$ cat config.mk
export PLATFORM = ihp-sg13g2
export DESIGN_NAME = game_flow_ctrl
export DESIGN_NICKNAME = d
export VERILOG_FILES = /design/src/rtl/game_pkg.sv /design/src/rtl/game_flow_ctrl_score_acc.sv /design/src/rtl/game_flow_ctrl.sv
export SDC_FILE = /design/constraint.sdc
export NUM_CORES = 1
export LEC_CHECK = 0
export BUFFER_PORTS_ARGS = -buffer_cell sg13g2_buf_2
export CAP_MARGIN = 20
export CORE_MARGIN = 17
export CORE_UTILIZATION = 58
export DETAILED_ROUTE_END_ITERATION = 12
export PLACE_DENSITY = 0.8
export REMOVE_ABC_BUFFERS = 1
export SYNTH_ARGS = -nofsm -noshare
export SYNTH_HDL_FRONTEND = slang
export SYNTH_SLANG_ARGS = --single-unit
$ cat constraint.sdc
create_clock -name clk_i -period 7.15 [get_ports clk_i]
set_clock_uncertainty 0.2 [all_clocks]
set_input_delay 1.0725 -clock clk_i [delete_from_list [all_inputs] [get_ports clk_i]]
set_output_delay 1.0725 -clock clk_i [all_outputs]
set_load 0.005 [all_outputs]
$ cat src/rtl/game_pkg.sv
// game_pkg: shared types and constants for the game-level sequencer.
//   state_e  : FSM state encoding (also driven onto the debug LED port).
//   SCORE_W  : width of the score / high-score / rounds registers.
//   SCORE_MAX: score saturation value, so the score fits 4 BCD digits.
//   EV_*     : bit positions inside the event vector.
package game_pkg;

  typedef enum logic [2:0] {
    ST_IDLE    = 3'd0,
    ST_PLAY    = 3'd1,
    ST_PAUSE   = 3'd2,
    ST_RESPAWN = 3'd3,
    ST_OVER    = 3'd4
  } state_e;

  localparam int unsigned SCORE_W   = 14;
  localparam int unsigned SCORE_MAX = 9999;

  localparam int EV_ROBOT     = 0;
  localparam int EV_DRAGON_LO = 1;
  localparam int EV_DRAGON_HI = 3;

endpackage

$ cat src/rtl/game_flow_ctrl_score_acc.sv
// score_acc: combinational score accumulator.
//   score_i   : current score
//   h_score_i : current high score
//   kills_i   : dragon-killed flags for this tick (one bit per dragon)
//   score_o   : score plus number of kills, saturated at SCORE_MAX
//   h_score_o : max(h_score_i, score_o)
module score_acc #(
  parameter int unsigned SCORE_MAX = game_pkg::SCORE_MAX
) (
  input  logic [game_pkg::SCORE_W-1:0] score_i,
  input  logic [game_pkg::SCORE_W-1:0] h_score_i,
  input  logic [2:0]                   kills_i,
  output logic [game_pkg::SCORE_W-1:0] score_o,
  output logic [game_pkg::SCORE_W-1:0] h_score_o
);
  import game_pkg::*;

  localparam logic [SCORE_W:0] MAX_EXT = (SCORE_W+1)'(SCORE_MAX);

  logic [1:0]       inc;
  logic [SCORE_W:0] sum;

  always_comb begin
    inc = {1'b0, kills_i[0]} + {1'b0, kills_i[1]} + {1'b0, kills_i[2]};
    // One extra bit so the compare sees any overshoot before clipping.
    sum = {1'b0, score_i} + {{(SCORE_W-1){1'b0}}, inc};
    score_o   = (sum > MAX_EXT) ? MAX_EXT[SCORE_W-1:0] : sum[SCORE_W-1:0];
    h_score_o = (score_o > h_score_i) ? score_o : h_score_i;
  end

endmodule

$ cat src/rtl/game_flow_ctrl.sv
// game_flow_ctrl: game-level sequencer on the slow game tick.
//   clk_i      : game tick, rising edge
//   rst_ni     : asynchronous active-low reset
//   start_i    : one-tick start request
//   pause_i    : pause level
//   event_i    : [3:1] dragon-killed pulses, [0] robot-killed pulse
//   run_o      : movers may advance this tick (combinational)
//   respawn_o  : one-tick pulse, movers reload start positions
//   score_o, h_score_o, rounds_o, lives_o : game registers for display
//   state_o    : FSM state for debug LEDs
module game_flow_ctrl #(
  parameter int unsigned LIVES         = 3,
  parameter int unsigned RESPAWN_TICKS = 8,
  parameter int unsigned OVER_TICKS    = 48,
  parameter int unsigned SCORE_MAX     = game_pkg::SCORE_MAX
) (
  input  logic                         clk_i,
  input  logic                         rst_ni,
  input  logic                         start_i,
  input  logic                         pause_i,
  input  logic [3:0]                   event_i,
  output logic                         run_o,
  output logic                         respawn_o,
  output logic [game_pkg::SCORE_W-1:0] score_o,
  output logic [game_pkg::SCORE_W-1:0] h_score_o,
  output logic [game_pkg::SCORE_W-1:0] rounds_o,
  output logic [1:0]                   lives_o,
  output logic [2:0]                   state_o
);
  import game_pkg::*;

  localparam int unsigned TMR_W = 16;
  localparam logic [TMR_W-1:0] RESPAWN_LOAD = TMR_W'(RESPAWN_TICKS);
  localparam logic [TMR_W-1:0] OVER_LOAD    = TMR_W'(OVER_TICKS);
  localparam logic [1:0]       LIVES_INIT   = 2'(LIVES);

  state_e             state_q;
  logic               resume_rsp_q;  // 1: PAUSE returns to RESPAWN, 0: to PLAY
  logic [TMR_W-1:0]   timer_q;
  logic               respawn_q;
  logic [SCORE_W-1:0] score_q, h_score_q, rounds_q;
  logic [1:0]         lives_q;
  logic [SCORE_W-1:0] score_d, h_score_d;

  score_acc #(.SCORE_MAX(SCORE_MAX)) u_score_acc (
    .score_i   (score_q),
    .h_score_i (h_score_q),
    .kills_i   (event_i[EV_DRAGON_HI:EV_DRAGON_LO]),
    .score_o   (score_d),
    .h_score_o (h_score_d)
  );

  always_ff @(posedge clk_i or negedge rst_ni) begin
    if (!rst_ni) begin
      state_q      <= ST_IDLE;
      resume_rsp_q <= 1'b0;
      timer_q      <= '0;
      respawn_q    <= 1'b0;
      score_q      <= '0;
      h_score_q    <= '0;
      rounds_q     <= '0;
      lives_q      <= '0;
    end else begin
      respawn_q <= 1'b0;
      case (state_q)
        ST_IDLE: begin
          if (start_i) begin
            state_q   <= ST_PLAY;
            score_q   <= '0;
            rounds_q  <= SCORE_W'(1);
            lives_q   <= LIVES_INIT;
            respawn_q <= 1'b1;
          end
        end
        ST_PLAY: begin
          // Pause wins over events arriving in the same tick.
          if (pause_i) begin
            resume_rsp_q <= 1'b0;
            state_q      <= ST_PAUSE;
          end else begin
            score_q   <= score_d;
            h_score_q <= h_score_d;
            if (event_i[EV_ROBOT]) begin
              if (lives_q == 2'd1) begin
                lives_q <= 2'd0;
                timer_q <= OVER_LOAD;
                state_q <= ST_OVER;
              end else begin
                lives_q <= lives_q - 2'd1;
                if (rounds_q != '1) rounds_q <= rounds_q + SCORE_W'(1);
                timer_q <= RESPAWN_LOAD;
                state_q <= ST_RESPAWN;
              end
            end
          end
        end
        ST_PAUSE: begin
          if (!pause_i) state_q <= resume_rsp_q ? ST_RESPAWN : ST_PLAY;
        end
        ST_RESPAWN: begin
          if (pause_i) begin
            resume_rsp_q <= 1'b1;
            state_q      <= ST_PAUSE;
          end else begin
            timer_q <= timer_q - TMR_W'(1);
            if (timer_q == TMR_W'(1)) begin
              respawn_q <= 1'b1;
              state_q   <= ST_PLAY;
            end
          end
        end
        ST_OVER: begin
          timer_q <= timer_q - TMR_W'(1);
          if (timer_q == TMR_W'(1)) state_q <= ST_IDLE;
        end
        default: state_q <= ST_IDLE;
      endcase
    end
  end

  // Combinational so a pause freezes the movers in the same tick.
  assign run_o     = (state_q == ST_PLAY) & ~pause_i;
  assign respawn_o = respawn_q;
  assign score_o   = score_q;
  assign h_score_o = h_score_q;
  assign rounds_o  = rounds_q;
  assign lives_o   = lives_q;
  assign state_o   = state_q;

endmodule

$ cat ihp-sg13g2_excerpts/config.mk
# From ihp-sg13g2/config.mk (excerpt)
# The design's config.mk overrides what is set with ?=.
export DONT_USE_CELLS += \
sg13g2_lgcp_1 \
sg13g2_sighold \
sg13g2_slgcp_1 \
sg13g2_dfrbp_2
export IO_PLACER_V ?= Metal2
export IO_PLACER_H ?= Metal3
export CORE_MARGIN ?= 17.5
export PLACE_DENSITY ?= 0.65
export MIN_ROUTING_LAYER    ?= Metal2
export MAX_ROUTING_LAYER    ?= Metal5
$ cat ihp-sg13g2_excerpts/tech.lef
# From ihp-sg13g2/lef/sg13g2_tech.lef (excerpt)
LAYER Metal1
  TYPE ROUTING ;
  DIRECTION HORIZONTAL ;
  PITCH 0.42 ;
  WIDTH 0.16 ;
END Metal1
LAYER Metal2
  TYPE ROUTING ;
  DIRECTION VERTICAL ;
  PITCH 0.48 ;
  WIDTH 0.20 ;
END Metal2
LAYER Metal3
  TYPE ROUTING ;
  DIRECTION HORIZONTAL ;
  PITCH 0.42 ;
  WIDTH 0.20 ;
END Metal3
LAYER Metal4
  TYPE ROUTING ;
  DIRECTION VERTICAL ;
  PITCH 0.48 ;
  WIDTH 0.20 ;
END Metal4
LAYER Metal5
  TYPE ROUTING ;
  DIRECTION HORIZONTAL ;
  PITCH 0.42 ;
  WIDTH 0.20 ;
END Metal5
# From ihp-sg13g2/lef/sg13g2_stdcell.lef (excerpt)
SITE CoreSite
  CLASS CORE ;
  SIZE 0.48 BY 3.78 ;
END CoreSite
$ cat ihp-sg13g2_excerpts/setRC.tcl
# From ihp-sg13g2/setRC.tcl (excerpt)
# kohm/um and pF/um, for estimates until the routed wires are extracted.
set_layer_rc -layer Metal2 -resistance 2.53519E-03 -capacitance 1.69121E-04
set_layer_rc -layer Metal3 -resistance 1.54329E-03 -capacitance 1.82832E-04
set_layer_rc -layer Metal4 -resistance 6.31424E-04 -capacitance 1.66454E-04
set_layer_rc -layer Metal5 -resistance 6.84051E-04 -capacitance 8.57431E-05
set_wire_rc -signal -resistance 2.07259E-03 -capacitance 1.73072E-04
set_wire_rc -clock -resistance 2.48603E-03 -capacitance 1.44812E-04
$ cat ihp-sg13g2_excerpts/cells.lib
/* Excerpt of the cell library that the flow read, with its values unchanged. Cells: for some kinds
   of gate, the type with the most instances after synthesis of the first run. It also covers part
   of the worst setup path after synthesis of the first run. Some of that path's arcs have their
   delay table, with only the index points near the path's slews and loads. Everything else is left
   out. */
/* ihp-sg13g2/lib/sg13g2_stdcell_typ_1p20V_25C.lib */
library (sg13g2_stdcell_typ_1p20V_25C) {
  delay_model : table_lookup;
  capacitive_load_unit (1,pf);
  leakage_power_unit : "1pW";
  time_unit : "1ns";
  voltage_unit : "1V";
  nom_temperature : 25;
  nom_voltage : 1.2;
  operating_conditions (sg13g2_stdcell_typ_1p20V_25C) {
    process : 1;
    temperature : 25;
    voltage : 1.2;
  }
  lu_table_template (TIMING_DELAY_7x7ds1) {
    variable_1 : input_net_transition;
    variable_2 : total_output_net_capacitance;
  }
  cell (sg13g2_a21oi_1) {
    area : 9.072;
    pin (Y) {
      direction : "output";
      function : "!((A1*A2)+B1)";
      timing () {
        related_pin : "A2";
        timing_sense : negative_unate;
        timing_type : combinational;
        cell_rise (TIMING_DELAY_7x7ds1) {
          index_1 ("0.0186, 0.0966");
          index_2 ("0.001, 0.0234");
          values ( \
            "0.0549455, 0.186451", \
            "0.0831245, 0.219637" \
          );
        }
      }
    }
    pin (A1) {
      direction : "input";
      capacitance : 0.00301392;
    }
    pin (A2) {
      direction : "input";
      capacitance : 0.00304949;
    }
    pin (B1) {
      direction : "input";
      capacitance : 0.00287829;
    }
  }
  cell (sg13g2_buf_8) {
    area : 23.5872;
    pin (X) {
      direction : "output";
      function : "A";
      timing () {
        related_pin : "A";
        timing_sense : positive_unate;
        timing_type : combinational;
        cell_fall (TIMING_DELAY_7x7ds1) {
          index_1 ("0.0186, 0.0966");
          index_2 ("0.001, 0.1872");
          values ( \
            "0.0630408, 0.128584", \
            "0.100198, 0.166951" \
          );
        }
      }
    }
    pin (A) {
      direction : "input";
      capacitance : 0.00856578;
    }
  }
  cell (sg13g2_dfrbpq_1) {
    area : 48.9888;
    cell_leakage_power : 510.516;
    pin (Q) {
      direction : "output";
      function : "IQ";
    }
    pin (CLK) {
      direction : "input";
      capacitance : 0.00276968;
    }
    pin (D) {
      direction : "input";
      capacitance : 0.00141962;
    }
    pin (RESET_B) {
      direction : "input";
      capacitance : 0.00508666;
    }
    ff (IQ,IQN) {
      clear : "RESET_B'";
      clocked_on : "CLK";
      next_state : "D";
    }
  }
  cell (sg13g2_nor2_1) {
    area : 7.2576;
    cell_leakage_power : 82.9235;
    pin (Y) {
      direction : "output";
      function : "!(A+B)";
    }
    pin (A) {
      direction : "input";
      capacitance : 0.00304068;
    }
    pin (B) {
      direction : "input";
      capacitance : 0.00291906;
    }
  }
  cell (sg13g2_nor3_2) {
    area : 16.3296;
    pin (Y) {
      direction : "output";
      function : "!(A+B+C)";
      timing () {
        related_pin : "C";
        timing_sense : negative_unate;
        timing_type : combinational;
        cell_fall (TIMING_DELAY_7x7ds1) {
          index_1 ("0.0186, 0.0966, 0.174");
          index_2 ("0.001, 0.0468");
          values ( \
            "0.0219158, 0.0750388", \
            "0.0433905, 0.121461", \
            "0.0543906, 0.156197" \
          );
        }
      }
    }
    pin (A) {
      direction : "input";
      capacitance : 0.00575969;
    }
    pin (B) {
      direction : "input";
      capacitance : 0.0057518;
    }
    pin (C) {
      direction : "input";
      capacitance : 0.00557185;
    }
  }
  cell (sg13g2_o21ai_1) {
    area : 9.072;
    cell_leakage_power : 126.64;
    pin (Y) {
      direction : "output";
      function : "!((A1+A2)*B1)";
      timing () {
        related_pin : "A2";
        timing_sense : negative_unate;
        timing_type : combinational;
        cell_rise (TIMING_DELAY_7x7ds1) {
          index_1 ("0.0186, 0.0966");
          index_2 ("0.001, 0.0234");
          values ( \
            "0.0584838, 0.216364", \
            "0.0878974, 0.251992" \
          );
        }
      }
    }
    pin (A1) {
      direction : "input";
      capacitance : 0.00337155;
    }
    pin (A2) {
      direction : "input";
      capacitance : 0.0033406;
    }
    pin (B1) {
      direction : "input";
      capacitance : 0.00320963;
    }
  }
  cell (sg13g2_or3_2) {
    area : 14.5152;
    pin (X) {
      direction : "output";
      function : "(A+B+C)";
      timing () {
        related_pin : "B";
        timing_sense : positive_unate;
        timing_type : combinational;
        cell_fall (TIMING_DELAY_7x7ds1) {
          index_1 ("0.0186, 0.0966");
          index_2 ("0.001, 0.0468, 0.078");
          values ( \
            "0.162252, 0.253196, 0.29382", \
            "0.19095, 0.282222, 0.323342" \
          );
        }
      }
    }
    pin (A) {
      direction : "input";
      capacitance : 0.00258569;
    }
    pin (B) {
      direction : "input";
      capacitance : 0.00252154;
    }
    pin (C) {
      direction : "input";
      capacitance : 0.00239671;
    }
  }
}
* Yosys cells after proc, flatten, opt, wreduce, memory -nomap -nowiden
Index checks and enable logic that the tools add are counted.
** Storage, ports and cells
- ROM bits :: 0
- Flip-flop bits (word level) :: 65
- Word-level logic and storage cells :: 85
- Output and inout port bits :: 49
- Bits of input ports :: 8
- Bits in latches :: 0
- Memories kept :: 0
- Memory bits (writable) :: 0
** Operators by class
- Divide/modulo/power cells :: 0
- Bitwise gates (word level) :: 2
- Equal/unequal tests :: 19
- Multiply operators :: 0
- Shift-type cells :: 0
- Magnitude comparators :: 2
- Multiplexer cells :: 37
- Reduce and logical (&&, ||, !) cells :: 11
- $add $sub $neg :: 6
** Operators with widths (number)
- 14-bit 2-to-1 mux :: 8
- 14-bit case mux with 2 select lines :: 2
- 16-bit 2-to-1 mux :: 3
- 16-bit case mux with 3 select lines :: 1
- 3-bit 2-to-1 mux :: 8
- 2-bit != test (second input constant) :: 10
- 16-bit by 1-bit equality test with 1-bit output (second input constant) :: 1
- 16-bit by 1-bit subtractor with 16-bit output (second input constant) :: 1
- 14-bit by 2-bit adder with 15-bit output :: 1
- 15-bit by 14-bit greater-than comparator with 1-bit output (second input constant) :: 1
- 3-bit case mux with 5 select lines :: 1
- 14-bit by 1-bit adder with 14-bit output (second input constant) :: 1
- 14-bit greater-than comparator :: 1
- 14-bit != test (second input constant) :: 1
- 2-bit 2-to-1 mux :: 5
- 3-bit AND reduction :: 3
- 4-bit AND reduction :: 2
- 3-bit by 2-bit equality test with 1-bit output (second input constant) :: 2
- 6-bit 2-to-1 mux :: 1
- 3-bit != test (second input constant) :: 2
- 6-bit AND reduction :: 1
- 1-bit 2-to-1 mux :: 5
- 5-bit AND reduction :: 1
- 1-bit case mux with 2 select lines :: 2
- other kinds (12) :: 13

* Depth between registers and ports, before layout
Gate-level depths: netlist of the first run.
- Word-level depth :: 7
- Mapped depth :: 16
- Mapped depth without buffers :: 11

* Hierarchy
Synthesis of the first run repeated with hierarchy kept, for this count alone.
** Unflattened totals
- Cells, all modules :: 549
- Area total of the unflattened synthesis :: 8187.6 µm²
** Modules (own cells, without submodules)
- game_flow_ctrl :: sequential area each 3184.3 µm², cells an instance 329, instances 1, area each 5861.6 µm²
- score_acc :: sequential area each 0.0 µm², cells an instance 220, instances 1, area each 2325.9 µm²

* Worst setup path before layout of the first run
Ideal clock, no wire load.
- Path type :: input-to-reg
- Start :: input port event_i[3]
- End :: register h_score_q[6] (netlist: h_score_o[6])
- Path slack :: 4.132 ns
- Cell stages on the path :: 16
- Data arrival time :: 2.699 ns
- Data required time :: 6.831 ns
- Buffers on the path :: 5
- Setup time :: 0.119 ns
- Path through :: buf_16 o21ai_1 nor3_2 or3_2 buf_2 a21o_1 buf_4 a221oi_1 and2_1 a22oi_1 a21oi_1 o21ai_1 a21o_2 buf_8 buf_16 mux2_1
** Between the ends
- Longest elaborated chain between the ends :: 6
** RTL lines
- start, declared :: RTL line game_flow_ctrl.sv:21 : input logic [3:0] event_i,
- 2-bit by 1-bit adder with 2-bit output (*) :: RTL line game_flow_ctrl_score_acc.sv:24 : inc = {1'b0, kills_i[0]} + {1'b0, kills_i[1]} + {1'b0, kills_i[2]};
- 14-bit by 2-bit adder with 15-bit output (*) :: RTL line game_flow_ctrl_score_acc.sv:26 : sum = {1'b0, score_i} + {{(SCORE_W-1){1'b0}}, inc};
- 15-bit by 14-bit greater-than comparator with 1-bit output :: RTL line game_flow_ctrl_score_acc.sv:27 : score_o = (sum > MAX_EXT) ? MAX_EXT[SCORE_W-1:0] : sum[SCORE_W-1:0];
- 14-bit 2-to-1 mux (*) :: RTL line game_flow_ctrl_score_acc.sv:27
- 14-bit greater-than comparator :: RTL line game_flow_ctrl_score_acc.sv:28 : h_score_o = (score_o > h_score_i) ? score_o : h_score_i;
- 3-bit AND reduction (no line)
- end signal, assigned :: RTL line game_flow_ctrl.sv:82 : h_score_q <= h_score_d;
- end, declared :: RTL line game_flow_ctrl.sv:41 : logic [SCORE_W-1:0] score_q, h_score_q, rounds_q;
Mark *: on every way between the ends. The rest lies on a longest branch, timed or not.
A chain may end at the register's enable or synchronous reset.

* Final worst setup path of the first run
- Start :: input port event_i[3]
- End :: register h_score_q[2] (netlist: h_score_o[2])
The elaborated chain is that of the path after synthesis.

* Use of the excerpt's cells after synthesis of the first run
** Cells by type
- o21ai_1 :: number 72, area of all instances 653.2 µm²
- dfrbpq_1 :: number 65, area of all instances 3184.3 µm²
- nor2_1 :: number 50, area of all instances 362.9 µm²
- a21oi_1 :: number 36, area of all instances 326.6 µm²
- buf_8 :: number 7, area of all instances 165.1 µm²
- nor3_2 :: number 3, area of all instances 49.0 µm²
- or3_2 :: number 1, area of all instances 14.5 µm²
- types not in the excerpt (35) :: number 338, area of all instances 3664.4 µm²
- all cells :: number 572, area of all instances 8420.0 µm²

* Worst setup path after synthesis of the first run, arc by arc
Ideal clock, no wire load.
** Start of the path
- Path type :: input-to-reg
- Arrival at the input port :: 1.0725 ns
** Arc by arc
- buf_16 :: pins A->X, transitions fall->fall, slew at the input 0.0000 ns, output load 0.0251 pF, cell delay 0.0586 ns, arrival at the output 1.1311 ns
- o21ai_1 :: pins A2->Y, transitions fall->rise, slew at the input 0.0201 ns, output load 0.0090 pF, cell delay 0.1158 ns, arrival at the output 1.2468 ns
- nor3_2 :: pins C->Y, transitions rise->fall, slew at the input 0.1246 ns, output load 0.0082 pF, cell delay 0.0611 ns, arrival at the output 1.3079 ns
- or3_2 :: pins B->X, transitions fall->fall, slew at the input 0.0408 ns, output load 0.0081 pF, cell delay 0.1845 ns, arrival at the output 1.4924 ns
- buf_2 :: pins A->X, transitions fall->fall, slew at the input 0.0489 ns, output load 0.0313 pF, cell delay 0.1161 ns, arrival at the output 1.6085 ns
- a21o_1 :: pins A1->X, transitions fall->fall, slew at the input 0.0601 ns, output load 0.0064 pF, cell delay 0.1233 ns, arrival at the output 1.7318 ns
- buf_4 :: pins A->X, transitions fall->fall, slew at the input 0.0376 ns, output load 0.0292 pF, cell delay 0.0911 ns, arrival at the output 1.8230 ns
- a221oi_1 :: pins A2->Y, transitions fall->rise, slew at the input 0.0374 ns, output load 0.0026 pF, cell delay 0.1401 ns, arrival at the output 1.9630 ns
- and2_1 :: pins B->X, transitions rise->rise, slew at the input 0.1044 ns, output load 0.0032 pF, cell delay 0.1106 ns, arrival at the output 2.0736 ns
- a22oi_1 :: pins A2->Y, transitions rise->fall, slew at the input 0.0289 ns, output load 0.0030 pF, cell delay 0.0610 ns, arrival at the output 2.1346 ns
- a21oi_1 :: pins A2->Y, transitions fall->rise, slew at the input 0.0488 ns, output load 0.0035 pF, cell delay 0.0809 ns, arrival at the output 2.2155 ns
- o21ai_1 :: pins A2->Y, transitions rise->fall, slew at the input 0.0610 ns, output load 0.0029 pF, cell delay 0.0607 ns, arrival at the output 2.2762 ns
- a21o_2 :: pins A1->X, transitions fall->fall, slew at the input 0.0481 ns, output load 0.0084 pF, cell delay 0.1402 ns, arrival at the output 2.4164 ns
- buf_8 :: pins A->X, transitions fall->fall, slew at the input 0.0389 ns, output load 0.0368 pF, cell delay 0.0854 ns, arrival at the output 2.5017 ns
- buf_16 :: pins A->X, transitions fall->fall, slew at the input 0.0299 ns, output load 0.0500 pF, cell delay 0.0772 ns, arrival at the output 2.5789 ns
- mux2_1 :: pins S->X, transitions fall->rise, slew at the input 0.0256 ns, output load 0.0014 pF, cell delay 0.1198 ns, arrival at the output 2.6988 ns
** At the end point
- Data arrival time :: 2.6988 ns
- Data required time :: 6.8312 ns
- Path slack :: 4.1325 ns

==> key figures, run 1 <==
Die
  • Core Area: 14100 µm²
  • Area of the die: 23900 µm²
  • Rows: 31
  • Well Taps: 0
  • Die span in x: 154 µm
  • Initial Utilization: 0.599
  • Num ports: 57
  • Die Y: 154 µm

Placement
  • Setup WS pre-CTS: 3.56 ns
  • Hpwl dp: 12700 µm
  • Port-buffer cells: 56
  • Gp weighted congestion: 0.528

Yosys
  • Simple-gate share of the synthesized area: 0.253
  • Syn Area/Cell: 14.7 µm²
  • Mapped Cells: 572
  • Yosys warnings: 1
  • FF+latch count, synth: 65
  • Main combinational cell family by area after synthesis: simple AND/OR/NAND/NOR gates
  • Synthesized-area fraction occupied by ao, oa, aoi and oai cells: 0.175
  • Top cells by area in the synthesized netlist: dfrbpq_1 (38%), o21ai_1 (7.8%), nor2_1 (4.3%)
  • Top-area cell type share of the netlist area: 0.378
  • Synth unique cells: 42
  • Post-synthesis sequential area ratio: 0.378
  • Synth area leader: dfrbpq_1
  • XOR/XNOR Fraction of Synth Area: 0.0431
  • Multiplexer share of the synthesized area: 0.0465
  • Syn Std Cell Area: 8420 µm²

Critical path
  • R2r worst-path depth: 13
  • FF-to-FF End: h_score_o[2]
  • Critical path capture point type: register
  • Worst Path Required: 7.17 ns
  • Crit path max fanout: 8
  • Reg-to-Reg Start: score_o[4]
  • Crit path launch type: input pin
  • WS Path Type: input pin to register
  • CP arrival: 3.33 ns
  • Reg2Reg Setup Slack: 4.27 ns

Outcome
  • Failing checks: max-fanout violations
  • Status: complete, but fails checks

Cells and area
  • Register area: 3180 µm²
  • Antenna Cells: 0
  • Nets: 651
  • Multi-input gate area: 4360 µm²
  • Share of layout cells above drive strength 1: 0.151
  • Area grow syn2layout: 7.20%
  • FILL cells: 724

Clock tree
  • Clock transition at the registers of the reported paths: 0.03 ns
  • Clock buffer count from CTS: 17
  • Clock root cell: buf_4
  • Clk sinks: 65
  • Bufs on Longest Clock Path: 2
  • Setup Buffers After CTS: 0
  • CTS resizes: 0
  • CTS H-tree depth: 4
  • Worst skew pair latency: 0.34 ns
  • CTS tree: built
  • Hold Buf Count CTS: 0

Global routing
  • Metal3 global-route usage: 0.141
  • Total gr overflow: 0
  • GR Layer Usage Metal2: 0.252
  • GRT Util Overall: 0.0956
  • Vias in the first global route: 4294
  • Metal4 Use GR: 0.00249
  • Most crowded layer after global routing: Metal2
  • Largest net degree at the start of global routing: 17
  • First-pass GRT wire length: 26700 µm
  • Initial antenna violation count: 0

Route
  • Iteration-0 DRC Markers: 313
  • Antenna Nets Post-Route: 0
  • Final wirelength: 16200 µm
  • Routed length per placed instance: 24.7 µm
  • # DRC: 0
  • TritonRoute pass-1 iters: 5
  • Avg Vias per Cell: 6.73
  • Vias post-DR: 4413

Timing
  • Worst rel slew slack: 0.865
  • Crit share post-route: 0.463
  • Max Transition Viols Final: 0
  • Max-fanout violation count: 1
  • RSZ-0062 raised after global routing: no
  • Setup TNS: 0 ns
  • Min Tclk post-route: 3.31 ns
  • Hold Vio Cnt, Final: 0
  • Final worst slack: 3.84 ns
  • Max Fclk: 302 MHz
  • Endpoints failing setup: 0
  • Measured slew at the worst slew-check pin: 0.339 ns

Worst hold path
  • WHS Path Cells: 1
  • Hold_sp: rounds_o[2]
  • Hold EP: rounds_o[2]
  • Hold WC Path Type: register to register

Power and ir drop
  • Static leakage: 365 nW
  • PwrDens: 159 nW/µm²
  • Maximum VDD drop: 2.25 mV

Job
  • MaxCap Viol Count: 0
critical path: stages:
cell and delay, ns:
buf_2 0.09, o21ai_1 0.16, nor3_2 0.07, or3_2 0.21, a21oi_1 0.22, nand3_1 0.23
a221oi_1 0.26, a21oi_1 0.11, a21o_1 0.12, o21ai_1 0.10, a21o_2 0.22, buf_1 0.23
mux2_2 0.22
flip-flops by register name (all words and copies together) (netlist names):
signal and cells:
rounds_o 14, h_score_o 14, lives_o 2, score_o 14, resume_rsp_q 1, respawn_o 1, state_o 3, timer_q 16
worst max-delay path by stage:
stage / start / to / slack (ns) / cells after the start
global route: event_i[3] / h_score_o[0] / 3.71 / 14
global placement: event_i[3] / h_score_o[0] / 3.69 / 13
detailed placement: event_i[3] / h_score_o[2] / 3.56 / 13
floorplan: event_i[3] / h_score_o[0] / 3.79 / 11
finish: event_i[3] / h_score_o[2] / 3.84 / 13
CTS: event_i[3] / h_score_o[2] / 3.90 / 14
cells by family (layout without fill, tap and decap cells):
kind of cell / count (synthesis) / after routing
buf+inv: 82 / 166
mux: 21 / 21
xor+xnor: 25 / 25
compound gates: 148 / 148
simple gates: 231 / 231
flops: 65 / 65
cells in the mapped netlist, drive strengths merged:
| master | number |
|---|---|
| a21o | 16 |
| a21oi | 38 |
| a221oi | 5 |
| a22oi | 17 |
| and2 | 11 |
| and3 | 3 |
| and4 | 5 |
| buf | 46 |
| dfrbpq | 65 |
| inv | 36 |
| mux2 | 21 |
| nand2 | 44 |
| nand2b | 10 |
| nand3 | 20 |
| nand3b | 5 |
| nand4 | 14 |
| nor2 | 54 |
| nor2b | 20 |
| nor3 | 16 |
| nor4 | 13 |
| o21ai | 72 |
| or2 | 10 |
| or3 | 3 |
| or4 | 3 |
| xnor2 | 16 |
| xor2 | 9 |
layout make-up:
cell class,instances,share of cell area
Clock buffer,17,0.0434
Clock inverter,15,0.00905
Inverter,36,0.0221
Multi-Input combinational cell,425,0.483
Sequential cell,65,0.353
Timing Repair Buffer,98,0.0901
layout by cell type (no fill, tap or decap), drive strengths merged, types with 11 or more instances in the layout:
cell type	count
mux2	21
nand4	14
dfrbpq	65
a21o	16
nand2	44
and2	11
a22oi	17
nor2	54
xnor2	16
nand3	20
nor2b	20
nor4	13
a21oi	38
o21ai	72
inv	51
nor3	16
buf	115
power breakdown:
group / switching, W / total (W) / internal, W
Clock: 0.000111 / 0.000286 / 0.000175
Combinational: 0.000269 / 0.000473 / 0.000204
Sequential: 0.0000638 / 0.000678 / 0.000614
Total: 0.000443 / 0.00144 / 0.000993
metal layers:
| layer | share of wire | wire, µm |
|---|---|---|
| Metal4 | 0.059 | 959 |
| Metal3 | 0.43 | 6920 |
| Metal2 | 0.51 | 8340 |
| Metal5 | 0.00037 | 6 |
stage by stage:
stage                     total power, W  cells  hold slack [ns]  utilization  instance area [µm²]
after floorplan                 0.000989    526           0.0701            -                 7740
after global placement           0.00113    624           0.0867        0.608                 8550
after CTS                        0.00144    656            0.105        0.642                 9030
after global routing             0.00153    656            0.125        0.642                 9030
final                            0.00144    656            0.108        0.642                 9030
after detailed placement         0.00115    624           0.0948        0.608                 8550
Power figures use the tool's default switching activity.
==> inputs of run 2 (changes only) <==
- clock period: 7.15 -> 3.4 ns (I/O delays scaled with it)
==> run 2 against run 1 <==
Against the previous run:
- the run still ends with max-fanout violations unresolved
- highest routed layer unchanged
- via count up 0.43%
- register-to-register slack lost 3.6 ns
- non-clock buffer count is 1 lower
- die area did not move
- clock power up 110%
- sequential cell count unchanged
- setup slack got worse by 3.2 ns
- power grew 110%
- wire length up 0.15%
- largest cell class unchanged
- final cell count decreased by 0.15%
==> key figures, run 2 (synthesis gave the netlist of run 1 again) <==
Outcome
  • Status: complete, but fails checks
  • Failing checks: max-fanout violations

Timing
  • RSZ-0062 raised after global routing: no
  • Max Fclk: 364 MHz
  • Measured slew at the worst slew-check pin: 0.365 ns (+0.0258 ns)
  • Max Transition Viols Final: 0 (unchanged)
  • Min Tclk post-route: 2.75 ns
  • Worst rel slew slack: 0.855 (-0.0103)
  • Endpoints failing setup: 0 (unchanged)
  • Crit share post-route: 0.807
  • Hold Vio Cnt, Final: 0 (unchanged)
  • Max-fanout violation count: 1 (unchanged)
  • Setup TNS: 0 ns (unchanged)

Die
  • Rows: 31 (unchanged)
  • Num ports: 57 (unchanged)
  • Well Taps: 0 (unchanged)
  • Die span in x: 154 µm (unchanged)
  • Area of the die: 23900 µm² (unchanged)
  • Core Area: 14100 µm² (unchanged)
  • Initial Utilization: 0.599 (unchanged)
  • Die Y: 154 µm (unchanged)

Route
  • DR WL Metal4: 1180 µm (+23%)
  • Final wirelength: 16300 µm (+0.15%)
  • TritonRoute pass-1 iters: 5 (unchanged)
  • Iteration-0 DRC Markers: 343 (+9.6%)
  • Antenna Nets Post-Route: 0 (unchanged)
  • Routed wl Metal3: 6830 µm (-1.4%)
  • Vias post-DR: 4432 (+0.43%)
  • Routed length per placed instance: 24.8 µm (+0.31%)
  • Avg Vias per Cell: 6.77 (+0.58%)
  • # DRC: 0 (unchanged)
  • Wl on Metal2: 8200 µm (-1.7%)

Placement
  • Port-buffer cells: 56 (unchanged)
  • Hpwl dp: 12500 µm (-1.7%)
  • Gp weighted congestion: 0.546 (+3.5%)

Critical path
  • CP Cell Sequence: a21oi_1 > nor4_2 > or3_2 > buf_1 > nand3b_1 > nand4_1 > nand4_1 > or4_1 > or2_1 > o21ai_1 > a21o_2 > buf_1 > mux2_2
  • CP arrival: 2.77 ns (-0.56 ns)
  • Critical path capture point type: register
  • Crit path launch type: register
  • Worst Path Required: 3.42 ns (-3.75 ns)
  • Slowest-stage cell, CP: dfrbpq_1
  • WS Path Type: register to register
  • Crit path max fanout: 8 (unchanged)
  • CP peak stage delay: 0.28 ns (+0.02 ns)

Global routing
  • Initial antenna violation count: 0 (unchanged)
  • Total gr overflow: 0 (unchanged)
  • Vias in the first global route: 4245 (-1.1%)
  • First-pass GRT wire length: 26300 µm (-1.4%)
  • GRT Util Overall: 0.0941 (-0.00146)
  • Largest net degree at the start of global routing: 17 (unchanged)

Worst hold path
  • Hold WC Path Type: register to register

Clock tree
  • Clock root cell: buf_4
  • Bufs on Longest Clock Path: 2 (unchanged)
  • Clock buffer count from CTS: 17 (unchanged)
  • CTS resizes: 0 (unchanged)
  • Clk sinks: 65 (unchanged)
  • Worst skew pair latency: 0.34 ns (about the same)
  • Setup Buffers After CTS: 0 (unchanged)
  • Hold Buf Count CTS: 0 (unchanged)
  • Clock transition at the registers of the reported paths: 0.03 ns (about the same)
  • CTS tree: built
  • CTS H-tree depth: 4 (unchanged)

Cells and area
  • Top reg by flops: timer_q
  • Max reg flops: 16 (unchanged)
  • Most common cell after layout, fill and taps aside: o21ai_1
  • Antenna Cells: 0 (unchanged)
  • FILL cells: 725 (+0.14%)
  • Share of layout cells above drive strength 1: 0.151 (+0.000230)
  • Commonest non-fill, non-tap cells in the layout: o21ai_1 (72), dfrbpq_1 (65), buf_2 (56)
  • Area grow syn2layout: 7.11% (about the same)
  • Final Util: 0.641 (about the same)
  • Nets: 650 (-0.15%)

Power and ir drop
  • Static leakage: 366 nW (+0.19%)
  • Maximum VDD drop: 5.38 mV (+140%)
  • PwrDens: 336 nW/µm² (+110%)

Job
  • MaxCap Viol Count: 0 (unchanged)
[run 2: where the power goes]
group / internal (W) / switching (W) / total, W
sequential: 0.00129 / 0.000133 / 0.00142
combinational: 0.000427 / 0.000574 / 0.00100
clock: 0.000368 / 0.000233 / 0.000601
total: 0.00209 / 0.000940 / 0.00303
[run 2: metrics by stage]
stage                     setup slack [ns]  std cells  power (W)  hold WS, ns  cell area (µm²)
after floorplan                      0.601        526    0.00208       0.0701             7740
after global placement               0.498        623    0.00238       0.0836             8550
after detailed placement             0.387        623    0.00242       0.0979             8550
after CTS                            0.678        655    0.00303        0.115             9020
after global routing                 0.439        655    0.00320        0.135             9020
final                                0.655        655    0.00303        0.110             9020
[run 2: path summary, 6_finish.rpt]
| check | start | to | slack, ns | depth (start not counted) |
|---|---|---|---|---|
| worst max-delay path | score_o[0] | h_score_o[0] | 0.65 | 13 |
| worst min-delay path | rounds_o[2] | rounds_o[2] | 0.11 | 1 |
| worst max register to register | score_o[0] | h_score_o[0] | 0.65 | 13 |
| worst min register to register | rounds_o[2] | rounds_o[2] | 0.11 | 1 |
| max in group asynchronous | rst_ni | score_o[0] | 2.01 | 4 |
| min in group asynchronous | rst_ni | timer_q[2] | 0.19 | 1 |
[run 2: metal layers]
metal	vias up	track usage	part of all wire
Metal2	2008	0.248	0.50
Metal3	229	0.139	0.42
Metal4	4	0.00210	0.073
Metal5	-	0	0.0030
Metal1	2191	-	-
[run 2: layout make-up]
type                       count  area [µm²]  area share
inverter                      36         200      0.0221
multi-input combinational    425        4360       0.483
clock inverter                15        81.6     0.00905
clock buffer                  17         392      0.0435
sequential                    65        3180       0.353
timing repair buffer          97         806      0.0893
[run 2: worst max-delay path: cells and delay by family, from the launching register on]
family	cells	cell delay, ns
muxes	1	0.22
buffers and inverters	2	0.42
AOI/OAI and AO/OA	3	0.41
DFF	1	0.28
and+or+nand+nor	7	1.08
